--- config.mk ---
export PLATFORM = ihp-sg13g2
export DESIGN_NAME = i1_capture_fifo
export DESIGN_NICKNAME = d
export VERILOG_FILES = /design/src/rtl/i1_capture_fifo.sv
export SDC_FILE = /design/constraint.sdc
export NUM_CORES = 1
export LEC_CHECK = 0
export BUFFER_PORTS_ARGS = -buffer_cell sg13g2_buf_2
export CELL_PAD_IN_SITES_DETAIL_PLACEMENT = 1
export CELL_PAD_IN_SITES_GLOBAL_PLACEMENT = 2
export CORE_MARGIN = 25
export CORE_UTILIZATION = 31
export CTS_BUF_LIST = sg13g2_buf_4 sg13g2_buf_8
export DETAILED_ROUTE_END_ITERATION = 7
export GPL_ROUTABILITY_DRIVEN = 1
export GPL_TIMING_DRIVEN = 0
export PLACE_DENSITY = 0.72
export SETUP_SLACK_MARGIN = 0.02
export SYNTH_ARGS = -nofsm -noshare
export SYNTH_HDL_FRONTEND = slang
export SYNTH_SLANG_ARGS = --single-unit
--- constraint.sdc ---
create_clock -name clk -period 2.8 [get_ports clk]
set_clock_uncertainty 0.1 [all_clocks]
set_input_delay 0.56 -clock clk [delete_from_list [all_inputs] [get_ports clk]]
set_output_delay 0.56 -clock clk [all_outputs]
set_load 0.03 [all_outputs]
--- src/rtl/i1_capture_fifo.sv ---
// ----------------------------------------------------------------------------
// i1_capture_fifo
//
// Capture stage behind the i1 combinational decode block. The 16 decode
// outputs are sampled as one packed word. Each accepted word is tagged with a
// free-running cycle timestamp and buffered in a small circular FIFO. The FIFO
// is drained through a valid/ready handshake.
//
// Optional feature (macro I1_CAP_CHANGE_ONLY_EN):
//   When the macro is defined, a word is pushed only if it is the first one
//   after reset or if it differs from the last accepted word. Only transitions
//   of the decode outputs are logged. When the macro is undefined, every
//   in_valid cycle pushes.
//
// Parameters:
//   DEPTH  FIFO entries (power of two, >= 2)
//   TS_W   timestamp width
//
// Ports:
//   clk        rising-edge clock
//   rst        synchronous active-high reset
//   in_valid   in_word is meaningful this cycle
//   in_word    packed i1 outputs {V38_0, V30_0, V28_0, V37_0, V27_0..V27_4,
//              V36_0, V35_0, V34_0, V33_0, V32_0, V31_0, V29_0}
//   out_valid  FIFO head is valid
//   out_ready  consumer takes the head this cycle
//   out_word   head word (0 while empty)
//   out_ts     head timestamp (0 while empty)
//   count      occupancy, 0..DEPTH
//   overflow   sticky: a push was dropped because the FIFO was full
//   clr_ovf    clears overflow (a simultaneous drop wins)
// ----------------------------------------------------------------------------
module i1_capture_fifo #(
    parameter int DEPTH = 4,
    parameter int TS_W  = 8
) (
    input  logic                     clk,
    input  logic                     rst,
    input  logic                     in_valid,
    input  logic [15:0]              in_word,
    output logic                     out_valid,
    input  logic                     out_ready,
    output logic [15:0]              out_word,
    output logic [TS_W-1:0]          out_ts,
    output logic [$clog2(DEPTH):0]   count,
    output logic                     overflow,
    input  logic                     clr_ovf
);

    localparam int AW = $clog2(DEPTH);
    localparam int CW = AW + 1;
    localparam logic [CW-1:0] FULL_CNT = CW'(DEPTH);

    // State
    logic [TS_W-1:0] ts_q,  ts_d;
    logic [AW-1:0]   wp_q,  wp_d;
    logic [AW-1:0]   rp_q,  rp_d;
    logic [CW-1:0]   cnt_q, cnt_d;
    logic            ovf_q, ovf_d;

    logic [15:0]     word_mem [DEPTH];
    logic [TS_W-1:0] tag_mem  [DEPTH];

    // Control
    logic accept;
    logic push_req;
    logic full;
    logic pop;
    logic do_push;
    logic drop;

`ifdef I1_CAP_CHANGE_ONLY_EN
    logic        first_q, first_d;
    logic [15:0] last_q,  last_d;

    assign accept = first_q | (in_word != last_q);

    always_comb begin
        first_d = first_q;
        last_d  = last_q;
        // Only an accepted push moves the reference; dropped words do not.
        if (do_push) begin
            first_d = 1'b0;
            last_d  = in_word;
        end
    end

    always_ff @(posedge clk) begin
        if (rst) begin
            first_q <= 1'b1;
            last_q  <= 16'h0000;
        end else begin
            first_q <= first_d;
            last_q  <= last_d;
        end
    end
`else
    assign accept = 1'b1;
`endif

    assign push_req = in_valid & accept;
    assign full     = (cnt_q == FULL_CNT);
    // A reset cycle never reports a head, so it can never report a pop.
    assign out_valid = (cnt_q != '0) & ~rst;
    assign pop       = out_valid & out_ready;
    // When full, a same-cycle pop frees the slot the push needs.
    assign do_push   = push_req & (~full | pop);
    assign drop      = push_req & full & ~pop;

    always_comb begin
        ts_d  = ts_q + 1'b1;
        wp_d  = wp_q;
        rp_d  = rp_q;
        cnt_d = cnt_q;
        ovf_d = ovf_q;

        if (do_push) wp_d = wp_q + 1'b1;   // AW-bit pointers wrap modulo DEPTH
        if (pop)     rp_d = rp_q + 1'b1;

        case ({do_push, pop})
            2'b10:   cnt_d = cnt_q + 1'b1;
            2'b01:   cnt_d = cnt_q - 1'b1;
            default: cnt_d = cnt_q;
        endcase

        // Set has priority over clear.
        if (drop)         ovf_d = 1'b1;
        else if (clr_ovf) ovf_d = 1'b0;
    end

    always_ff @(posedge clk) begin
        if (rst) begin
            ts_q  <= '0;
            wp_q  <= '0;
            rp_q  <= '0;
            cnt_q <= '0;
            ovf_q <= 1'b0;
        end else begin
            ts_q  <= ts_d;
            wp_q  <= wp_d;
            rp_q  <= rp_d;
            cnt_q <= cnt_d;
            ovf_q <= ovf_d;
        end
    end

    // Storage needs no reset: entries are only read while counted valid.
    always_ff @(posedge clk) begin
        if (!rst && do_push) begin
            word_mem[wp_q] <= in_word;
            tag_mem[wp_q]  <= ts_q;
        end
    end

    assign out_word = out_valid ? word_mem[rp_q] : 16'h0000;
    assign out_ts   = out_valid ? tag_mem[rp_q]  : '0;
    assign count    = cnt_q;
    assign overflow = ovf_q;

endmodule

== Yosys cells after proc, flatten, opt, wreduce, memory -nomap -nowiden ==
Memories as Yosys holds them, arrays and structs flattened. A register that Yosys moved wholly into a read port is not among the register bits.
Cells that the tools add are included.
Widths: inputs -> output; s select.

* $add $sub $neg: 5
* Div/mod/pow operators: 0
* Multiplexer cells: 11
* Reduce and logical (&&, ||, !) cells: 5
* Order comparisons: 0
* Shift-type cells: 0
* $mul: 0
* Bitwise logic cells: 9
* Equality and inequality tests: 3

{| class="wikitable"
|+ Operators by type and width
! cell !! number
|-
| $mux 16 || 1
|-
| $add 8x1->8 const B || 1
|-
| $mux 2 || 4
|-
| $mux 8 || 1
|-
| $pmux 3 s2 || 1
|-
| $and 1x1->1 || 5
|-
| $add 2x1->2 const B || 2
|-
| $mux 1 || 4
|-
| $reduce_bool 2->1 || 2
|-
| $add 3x1->3 const B || 1
|-
| $eq 3x3->1 const B || 1
|-
| $not 1->1 || 3
|-
| $reduce_bool 3->1 || 1
|-
| $sub 3x1->3 const B || 1
|-
| $eq 2x1->1 const B || 1
|-
| $eq 2x2->1 const B || 1
|-
| $logic_and 1x1->1 || 1
|-
| $logic_not 1->1 || 1
|-
| $or 1x1->1 || 1
|}

* Register bits: 16
* ROM bits: 0
* Input port bits: 21
* RAM bits: 96
* Word-level logic and storage cells: 40
* Memories kept: 2
* Output and inout port bits: 29
* Bits in latches: 0

{| class="wikitable"
|+ Memories
! memory !! depth !! bits a word !! rd ports !! clocked after Yosys merged registers in !! write ports !! line !! RTL
|-
| word_mem || 4 || 16 || 1 || 1 || 1 || 61 || <nowiki>logic [15:0] word_mem [DEPTH];</nowiki>
|-
| tag_mem || 4 || 8 || 1 || 1 || 1 || 62 || <nowiki>logic [TS_W-1:0] tag_mem [DEPTH];</nowiki>
|}

== Longest topological paths before layout ==
Gate-level depths: netlist of run 1.

* Depth in word-level cells: 8
* Mapped depth: 7
* Depth with buffers taken out: 4

== Worst setup path after synthesis of run 1 ==
No wires, ideal clock.

* Path kind: input port to output port
* Start: input port rst
* End: output port out_ts[0]
* Stages on the path: 4
* Setup slack: 826 ps
* Arrival: 1314 ps
* Cell sequence: buf_1 -> nor2_1 -> buf_1 -> and2_1

* Word-level cells in the longest chain between the ends: 3

{| class="wikitable"
|+ Ends and longest elaborated chain
! what !! line !! RTL
|-
| start, declared || 38 || <nowiki>input logic rst,</nowiki>
|-
| $not 1->1 || 104 || <nowiki>assign out_valid = (cnt_q != '0) & ~rst;</nowiki>
|-
| $and 1x1->1 || 104 ||
|-
| net out_valid || 41 || <nowiki>output logic out_valid,</nowiki>
|-
| $mux 8 || 156 || <nowiki>assign out_ts = out_valid ? tag_mem[rp_q] : '0;</nowiki>
|-
| end, declared || 44 || <nowiki>output logic [TS_W-1:0] out_ts,</nowiki>
|}

The timed path passes the listed nets, and every way through them passes these cells.

== Worst setup path in the final report of run 1 ==
* Start: input port rst
* End: output port out_ts[4]

* Word-level cells in the longest chain between the ends: 3

{| class="wikitable"
|+ Ends and longest elaborated chain
! what !! line
|-
| $not 1->1 || 104
|-
| $and 1x1->1 || 104
|-
| $mux 8 || 156
|}

Every way passes these cells.

==> key figures, run 1 <==
Floorplan
  • Die width: 227 µm
  • Die area: 51,400 µm²
  • Starting density of the core: 31.6%
  • I/O Pins: 50
  • CORE AREA: 30,600 µm²
  • Rows: 46
  • # Taps: 0
  • Die height: 227 µm

Routing
  • Router iterations before antenna repair: 4
  • Vias: 3,244
  • Remaining routing DRC violations: 0
  • Wire length on Metal2: 9920 µm
  • 1st-iter DRT viols: 96
  • Post-route ant nets: 0
  • DR WL Metal3: 8200 µm
  • WL per Instance: 30.0 µm
  • Metal4 routed WL: 12 µm
  • Final WL: 18,100 µm
  • Routed vias/inst: 5.37

Clocking
  • Maximum buffer depth of the clock tree: 3
  • Setup bufs post-CTS: 0
  • Clock transition at path regs: 20 ps
  • Root buffer cell: buf_8
  • Clock Latency Late Sink: 300 ps
  • Total CTS buffers: 49
  • TritonCTS clock tree: built
  • H-tree levels: 5
  • Clock sink total: 114

Status
  • Status: finished with violations
  • Failing checks: max-fanout violations

Global route
  • Pin count of the biggest net entering global routing: 17
  • Number of global-route vias before repair: 3,846
  • Global-route wire length before repair: 28,100 µm
  • GR Overflow Total: 0
  • Initial antenna violation count: 0
  • Total GRT Usage: 4.95%

Cells and area
  • Filler cell count: 1,997
  • Commonest cells after routing, fill and taps aside: dfrbpq_1 (114), tiehi (114), mux2_1 (91)
  • Synth-to-layout area growth: 27.0%
  • NumNets Final: 613
  • Final Cell Area: 12,300 µm²
  • Share of layout cells above drive strength 1: 21.4%
  • Diode count: 0

STA
  • # setup viols final: 0
  • Hold violation count in the final report: 0
  • Unrepaired setup endpoints after global routing: false
  • Total negative slack: 0 ps
  • Max-slew headroom: 81.3%
  • Max Fclk: 0.396 GHz
  • Setup ws final: 275 ps
  • Slew Limit Fails: 0
  • Max-fanout violation count: 1
  • Worst Tran Pin Value: 468 ps
  • Period minus WS final: 2520 ps
  • Tcrit/Tclk final: 90.2%

Min path
  • Min-delay src: word_mem[1][15]$_DFFE_PP_
  • Hold crit path type: reg -> reg
  • Hold Path Sink: word_mem[1][15]$_DFFE_PP_
  • Hold Crit Depth: 1

Synth
  • Mean Syn Cell Area: 26.7 µm²
  • Ys Warns: 1
  • Mapped cell area: 9680 µm²
  • Syn Inst Count: 363
  • Register area share after synthesis: 57.7%
  • Post-synth cell types: 35
  • #FFs+latches synth: 114
  • Top FF cell, synth: dfrbpq_1

Power and ir drop
  • PwrDens: 410 nW/µm²
  • Clock group share of total power: 37.5%
  • Leak pwr: 1180 nW
  • Sw Ratio: 17.0%
  • Net Switching: 857 µW
  • Logic pwr share: 8.8%
  • Seq pwr share: 53.7%
  • Total power: 5.04 mW
  • Peak supply drop: 3.48 mV
  • Power Internal: 4.18 mW

Place
  • Dpl hpwl: 13,200 µm
  • GPL Wtd Cong: 0.504
  • Number of port buffers: 47
  • Dpl cell area: 11,100 µm²
  • Pre-CTS setup slack: 1.04 ps

Setup path
  • Worst Setup End Kind: output pin
  • CP arrival: 1860 ps
  • Critical register-to-register path endpoint: tag_mem[1][6]$_DFFE_PP_
  • Worst reg-to-reg path cell count: 9
  • Startpoint Class: input port
  • R2r setup slk: 980 ps
  • Req. time, crit path: 2140 ps
  • Max FO, Critical Path: 8
  • Crit Reg-Reg Startpoint: count[1]$_SDFFE_PP0P_
  • Crit Path Class: in -> out

Run
  • Max-cap violations: 0
-- metal layers --
layer | track usage [%] | up-vias | part of all wire, %
Metal1 | - | 1771 | -
Metal2 | 11.9 | 1467 | 55
Metal3 | 8.24 | 6 | 45
Metal4 | 0 | 0 | 0.066
Metal5 | 0 | - | 0
-- registers in the layout, indices dropped and copies added, names as in the netlist, named ones only --
name      flops
tag_mem      32
wp_q          2
word_mem     64
ts_q          8
count         3
rp_q          2
overflow      1
-- synth_stat cells, types with 2 or more instances --
cell      instances  area, µm²
nand4_1           3       32.7
xnor2_1           4       58.1
nand2b_1          2       18.1
dfrbpq_1        114       5580
nand3_1           4       36.3
xor2_1            7        102
nor2b_1           4       36.3
a21oi_1           3       27.2
buf_2             8       72.6
o21ai_1           4       36.3
mux2_1           91       1650
buf_8             5        118
nand3b_1          2       25.4
mux4_1           24        914
and2_1           24        218
nand2_1           3       21.8
inv_1             2       10.9
buf_1            15        109
nor2_1           17        123
or2_2             3       32.7
mux2_2            5       99.8
buf_16            3        136
buf_4             4       58.1
-- final cells by class --
class                      count  area [µm²]  area share (%)
buffer                        35         494            4.02
clock buffer                  49        1160            9.40
clock inverter                14        76.2           0.620
inverter                       2        10.9          0.0886
multi-input combinational    211        3590            29.2
sequential                   114        5580            45.4
tie                          114         827            6.73
timing repair buffer          65         557            4.53
-- stage by stage --
stage	hold slack, ps	std cells	util, %
2_1_floorplan	199	476	-
3_3_place_gp	208	523	35.7
3_5_place_dp	209	541	36.1
4_1_cts	218	604	40.1
5_1_grt	227	604	40.1
6_report	215	604	40.1
-- worst max-delay path: stages --
cell    delay (ps)
buf_2           70
buf_1          100
buf_1          180
nor2_2         210
buf_1          200
buf_1          240
and2_1         170
buf_2          130
-- worst max path at each step --
stage	startpoint	end	slack, ps	depth (start not counted)
finish	rst	out_ts[4]	280	8
detailed placement	rst	out_ts[4]	1	8
floorplan	rst	out_ts[0]	830	4
CTS	rst	out_ts[4]	170	8
global route	rst	out_ts[4]	110	8
global placement	rst	out_ts[4]	210	6
-- cells by family after synthesis --
group / Yosys count / synth area share, %
mux: 120 / 27.5
buf+inv: 37 / 5.21
other cells: 1 / 0.0750
compound gates: 9 / 0.900
flops: 114 / 57.7
xor+xnor: 11 / 1.65
simple gates: 71 / 6.92
-- power groups by stage --
stage	clock, mW	combinational, mW	sequential (mW)
final	1.89	0.443	2.71
after global routing	2.02	0.483	2.73
after CTS	1.92	0.450	2.71
after detailed placement	0	0.443	2.73
after global placement	0	0.428	2.71
after floorplan	0	0.358	2.69
-- repair_timing --
item / 4_1_cts / 5_1_grt
resized for setup: 1 / 0
endpoints found under the setup margin: 5 / 0
hold endpoints to repair: 0 / 0
hold buffers: 0 / 0
(Power assumes the default switching activity.)
==> run 2: changes to the inputs <==
--- a/config.mk
+++ b/config.mk
@@ -5,6 +5,7 @@
 export SDC_FILE = /design/constraint.sdc
 export NUM_CORES = 1
 export LEC_CHECK = 0
+export ABC_AREA = 1
 export BUFFER_PORTS_ARGS = -buffer_cell sg13g2_buf_2
 export CELL_PAD_IN_SITES_DETAIL_PLACEMENT = 1
 export CELL_PAD_IN_SITES_GLOBAL_PLACEMENT = 2
@@ -14,7 +15,7 @@
 export DETAILED_ROUTE_END_ITERATION = 7
 export GPL_ROUTABILITY_DRIVEN = 1
 export GPL_TIMING_DRIVEN = 0
-export PLACE_DENSITY = 0.72
+export PLACE_DENSITY = 0.78
 export SETUP_SLACK_MARGIN = 0.02
 export SYNTH_ARGS = -nofsm -noshare
 export SYNTH_HDL_FRONTEND = slang
==> key figures, run 2 <==
STA
  • WHS: 185 ps (-30.3 ps)
  • Max-slew headroom: 87.4% (+6.1 points)
  • Slew Limit Fails: 0 (unchanged)
  • Unrepaired setup endpoints after global routing: false
  • Period minus WS final: 2420 ps (-103 ps)
  • Max-fanout violation count: 1 (unchanged)
  • Max Fclk: 0.413 GHz (+4.3%)
  • Worst Tran Pin Value: 315 ps (-153 ps)
  • # setup viols final: 0 (unchanged)
  • Tcrit/Tclk final: 86.5% (-3.7 points)
  • Hold violation count in the final report: 0 (unchanged)
  • Total negative slack: 0 ps (unchanged)
  • Setup ws final: 379 ps (+103 ps)

Cells and area
  • Commonest non-fill, non-tap cell in the layout: o21ai_1
  • Filler cell count: 2,311 (+16%)
  • Share of layout cells above drive strength 1: 14.2% (-7.2 points)
  • Diode count: 0 (unchanged)
  • Max reg flops: 64 (unchanged)
  • Top reg by flops: word_mem
  • Util after Layout: 40.3% (+0.17 points)
  • Synth-to-layout area growth: 27.4%
  • Top Registers: word_mem: 64 flops, tag_mem: 32 flops, ts_q: 8 flops
  • Final Cell Area: 12,900 µm² (+4.6%)
  • Commonest cells after routing, fill and taps aside: o21ai_1 (121), dfrbpq_1 (114), tiehi (114)
  • NumNets Final: 897 (+46%)

Setup path
  • Worst Setup End Kind: output pin
  • Req. time, crit path: 2140 ps (about the same)
  • Worst path most repeated cell: buf_1
  • Largest delay share family, worst path: buffers and inverters
  • Startpoint Class: flop
  • CP arrival: 1760 ps (-100 ps)
  • Slowest CP cell: buf_1
  • Crit-path cells: buf_1 -> inv_1 -> buf_1 -> buf_1 -> buf_1 -> a21oi_1 -> o21ai_1 -> a21oi_1 -> buf_2
  • Worst path buffer plus inverter count: 6 (unchanged)
  • Crit Path Class: reg -> out
  • Max FO, Critical Path: 8 (unchanged)
  • Biggest cell delay along the critical path: 250 ps (about the same)

Floorplan
  • Die height: 230 µm (+1.6%)
  • # Taps: 0 (unchanged)
  • Starting density of the core: 31.6% (+0.040 points)
  • Rows: 47 (+2.2%)
  • Die width: 230 µm (+1.6%)
  • CORE AREA: 31,900 µm² (+4.1%)
  • Die area: 53,100 µm² (+3.3%)
  • I/O Pins: 50 (unchanged)

Place
  • Number of port buffers: 48 (+2.1%)
  • GPL Wtd Cong: 0.482 (-4.2%)
  • Dpl cell area: 11,600 µm² (+5.1%)
  • Dpl hpwl: 19,400 µm (+47%)
  • Pre-CTS setup slack: 431 ps (+430 ps)

Synth
  • Mapped cell area: 10,100 µm² (+4.3%)
  • Register area share after synthesis: 55.3% (-2.4 points)
  • Synth top cells by count: o21ai_1 (121), dfrbpq_1 (114), nand2_1 (113)
  • #FFs+latches synth: 114 (unchanged)
  • Post-synth cell types: 23 (-34%)
  • Syn Inst Count: 626 (+72%)
  • Synth top area cells: dfrbpq_1 (55%), o21ai_1 (11%), nand2_1 (8.1%)
  • Ys Warns: 1 (unchanged)
  • Mean Syn Cell Area: 16.1 µm² (-40%)
  • Top FF cell, synth: dfrbpq_1
  • Area leader, netlist: dfrbpq_1
  • Count leader, synth: o21ai_1
  • Post-synth top area share: 55.3% (-2.4 points)

Global route
  • Global-route wire length before repair: 37,400 µm (+33%)
  • Total GRT Usage: 6.23% (+1.3 points)
  • Initial antenna violation count: 0 (unchanged)
  • GR Overflow Total: 0 (unchanged)
  • Pin count of the biggest net entering global routing: 17 (unchanged)
  • Number of global-route vias before repair: 5,164 (+34%)

Status
  • Status: finished with violations
  • Failing checks: max-fanout violations

Clocking
  • Root buffer cell: buf_8
  • Setup bufs post-CTS: 0 (unchanged)
  • Clock Latency Late Sink: 300 ps (about the same)
  • H-tree levels: 5 (unchanged)
  • TritonCTS clock tree: built
  • Total CTS buffers: 49 (unchanged)
  • Maximum buffer depth of the clock tree: 3 (unchanged)
  • Clock transition at path regs: 20 ps (about the same)
  • CTS Hold Bufs: 0 (unchanged)
  • Post-cts repair resize count: 0 (-1)
  • Clock sink total: 114 (unchanged)

Routing
  • Vias: 4,808 (+48%)
  • Routed vias/inst: 5.41 (+0.81%)
  • Router iterations before antenna repair: 4 (unchanged)
  • Remaining routing DRC violations: 0 (unchanged)
  • Post-route ant nets: 0 (unchanged)
  • 1st-iter DRT viols: 216 (+130%)
  • Final WL: 24,800 µm (+37%)
  • WL per Instance: 28.0 µm (-6.8%)

Power and ir drop
  • Leak pwr: 1180 nW (-0.57%)
  • Peak supply drop: 10.2 mV (+190%)
  • PwrDens: 394 nW/µm² (-4.0%)

Min path
  • Hold crit path type: reg -> reg

Run
  • Max-cap violations: 0 (unchanged)
-- run 2: cell count changes in the layout (fill, tap and decap cells not counted), moves of 23 or more --
| cell | before | now |
|---|---|---|
| and2_1 | 24 | 0 |
| mux2_1 | 91 | 0 |
| o21ai_1 | 4 | 121 |
| nand2_1 | 3 | 113 |
| nand3_1 | 4 | 33 |
| inv_1 | 16 | 76 |
| a21oi_1 | 3 | 53 |
| buf_1 | 33 | 56 |
| nand2b_1 | 2 | 49 |
| mux4_1 | 24 | 0 |
-- run 2: final timing paths --
path	start	cells past startpoint	end	slack, ps
max	flop	9	out_ts[4]	380
min	word_mem[0][0]$_DFFE_PP_	2	word_mem[0][0]$_DFFE_PP_	180
max reg2reg	count[0]$_SDFFE_PP0P_	11	word_mem[3][14]$_DFFE_PP_	840
min reg2reg	word_mem[0][0]$_DFFE_PP_	2	word_mem[0][0]$_DFFE_PP_	180
-- run 2: metal layers --
metal	routed length (µm)	vias up	track usage, %
Metal5	12	-	0
Metal1	-	2535	-
Metal2	13800	2209	15.4
Metal3	10700	61	9.93
Metal4	351	3	0.113
-- run 2: tightest hold or removal path, stage by stage (launching register included) --
cell      delay, ps
dfrbpq_1        170
nand2_1          40
o21ai_1          40
-- run 2: logic make-up (layout without fill, tap and decap cells) --
| logic type | count (synthesis) | after routing | share of synthesized area [%] |
|---|---|---|---|
| XOR/XNOR | 1 | 1 | 0.144 |
| other | 1 | 114 | 0.0719 |
| AO/OA/AOI/OAI | 175 | 175 | 15.8 |
| AND/OR/NAND/NOR | 229 | 229 | 18.4 |
| buffers and inverters | 106 | 255 | 10.2 |
| flip-flops | 114 | 114 | 55.3 |
-- run 2: cell type report --
cell class                 count  area, µm²  share of cell area, %
sequential                   114       5580                   43.5
multi-input combinational    405       3460                   26.9
clock buffer                  49       1160                   8.99
tie                          114        827                   6.44
timing repair buffer          86        711                   5.53
buffer                        43        679                   5.28
inverter                      63        356                   2.77
clock inverter                14       76.2                  0.593
-- run 2: stage by stage --
stage / power [mW] / cells
after floorplan: 3.01 / 739
after global placement: 3.12 / 787
after detailed placement: 3.17 / 825
after CTS: 5.07 / 888
after global routing: 5.24 / 888
final: 5.06 / 888
-- run 2: power breakdown --
group	switching (mW)	internal, mW
Combinational	0.285	0.196
Clock	0.603	1.29
Sequential	0.0947	2.59
Total	0.983	4.08
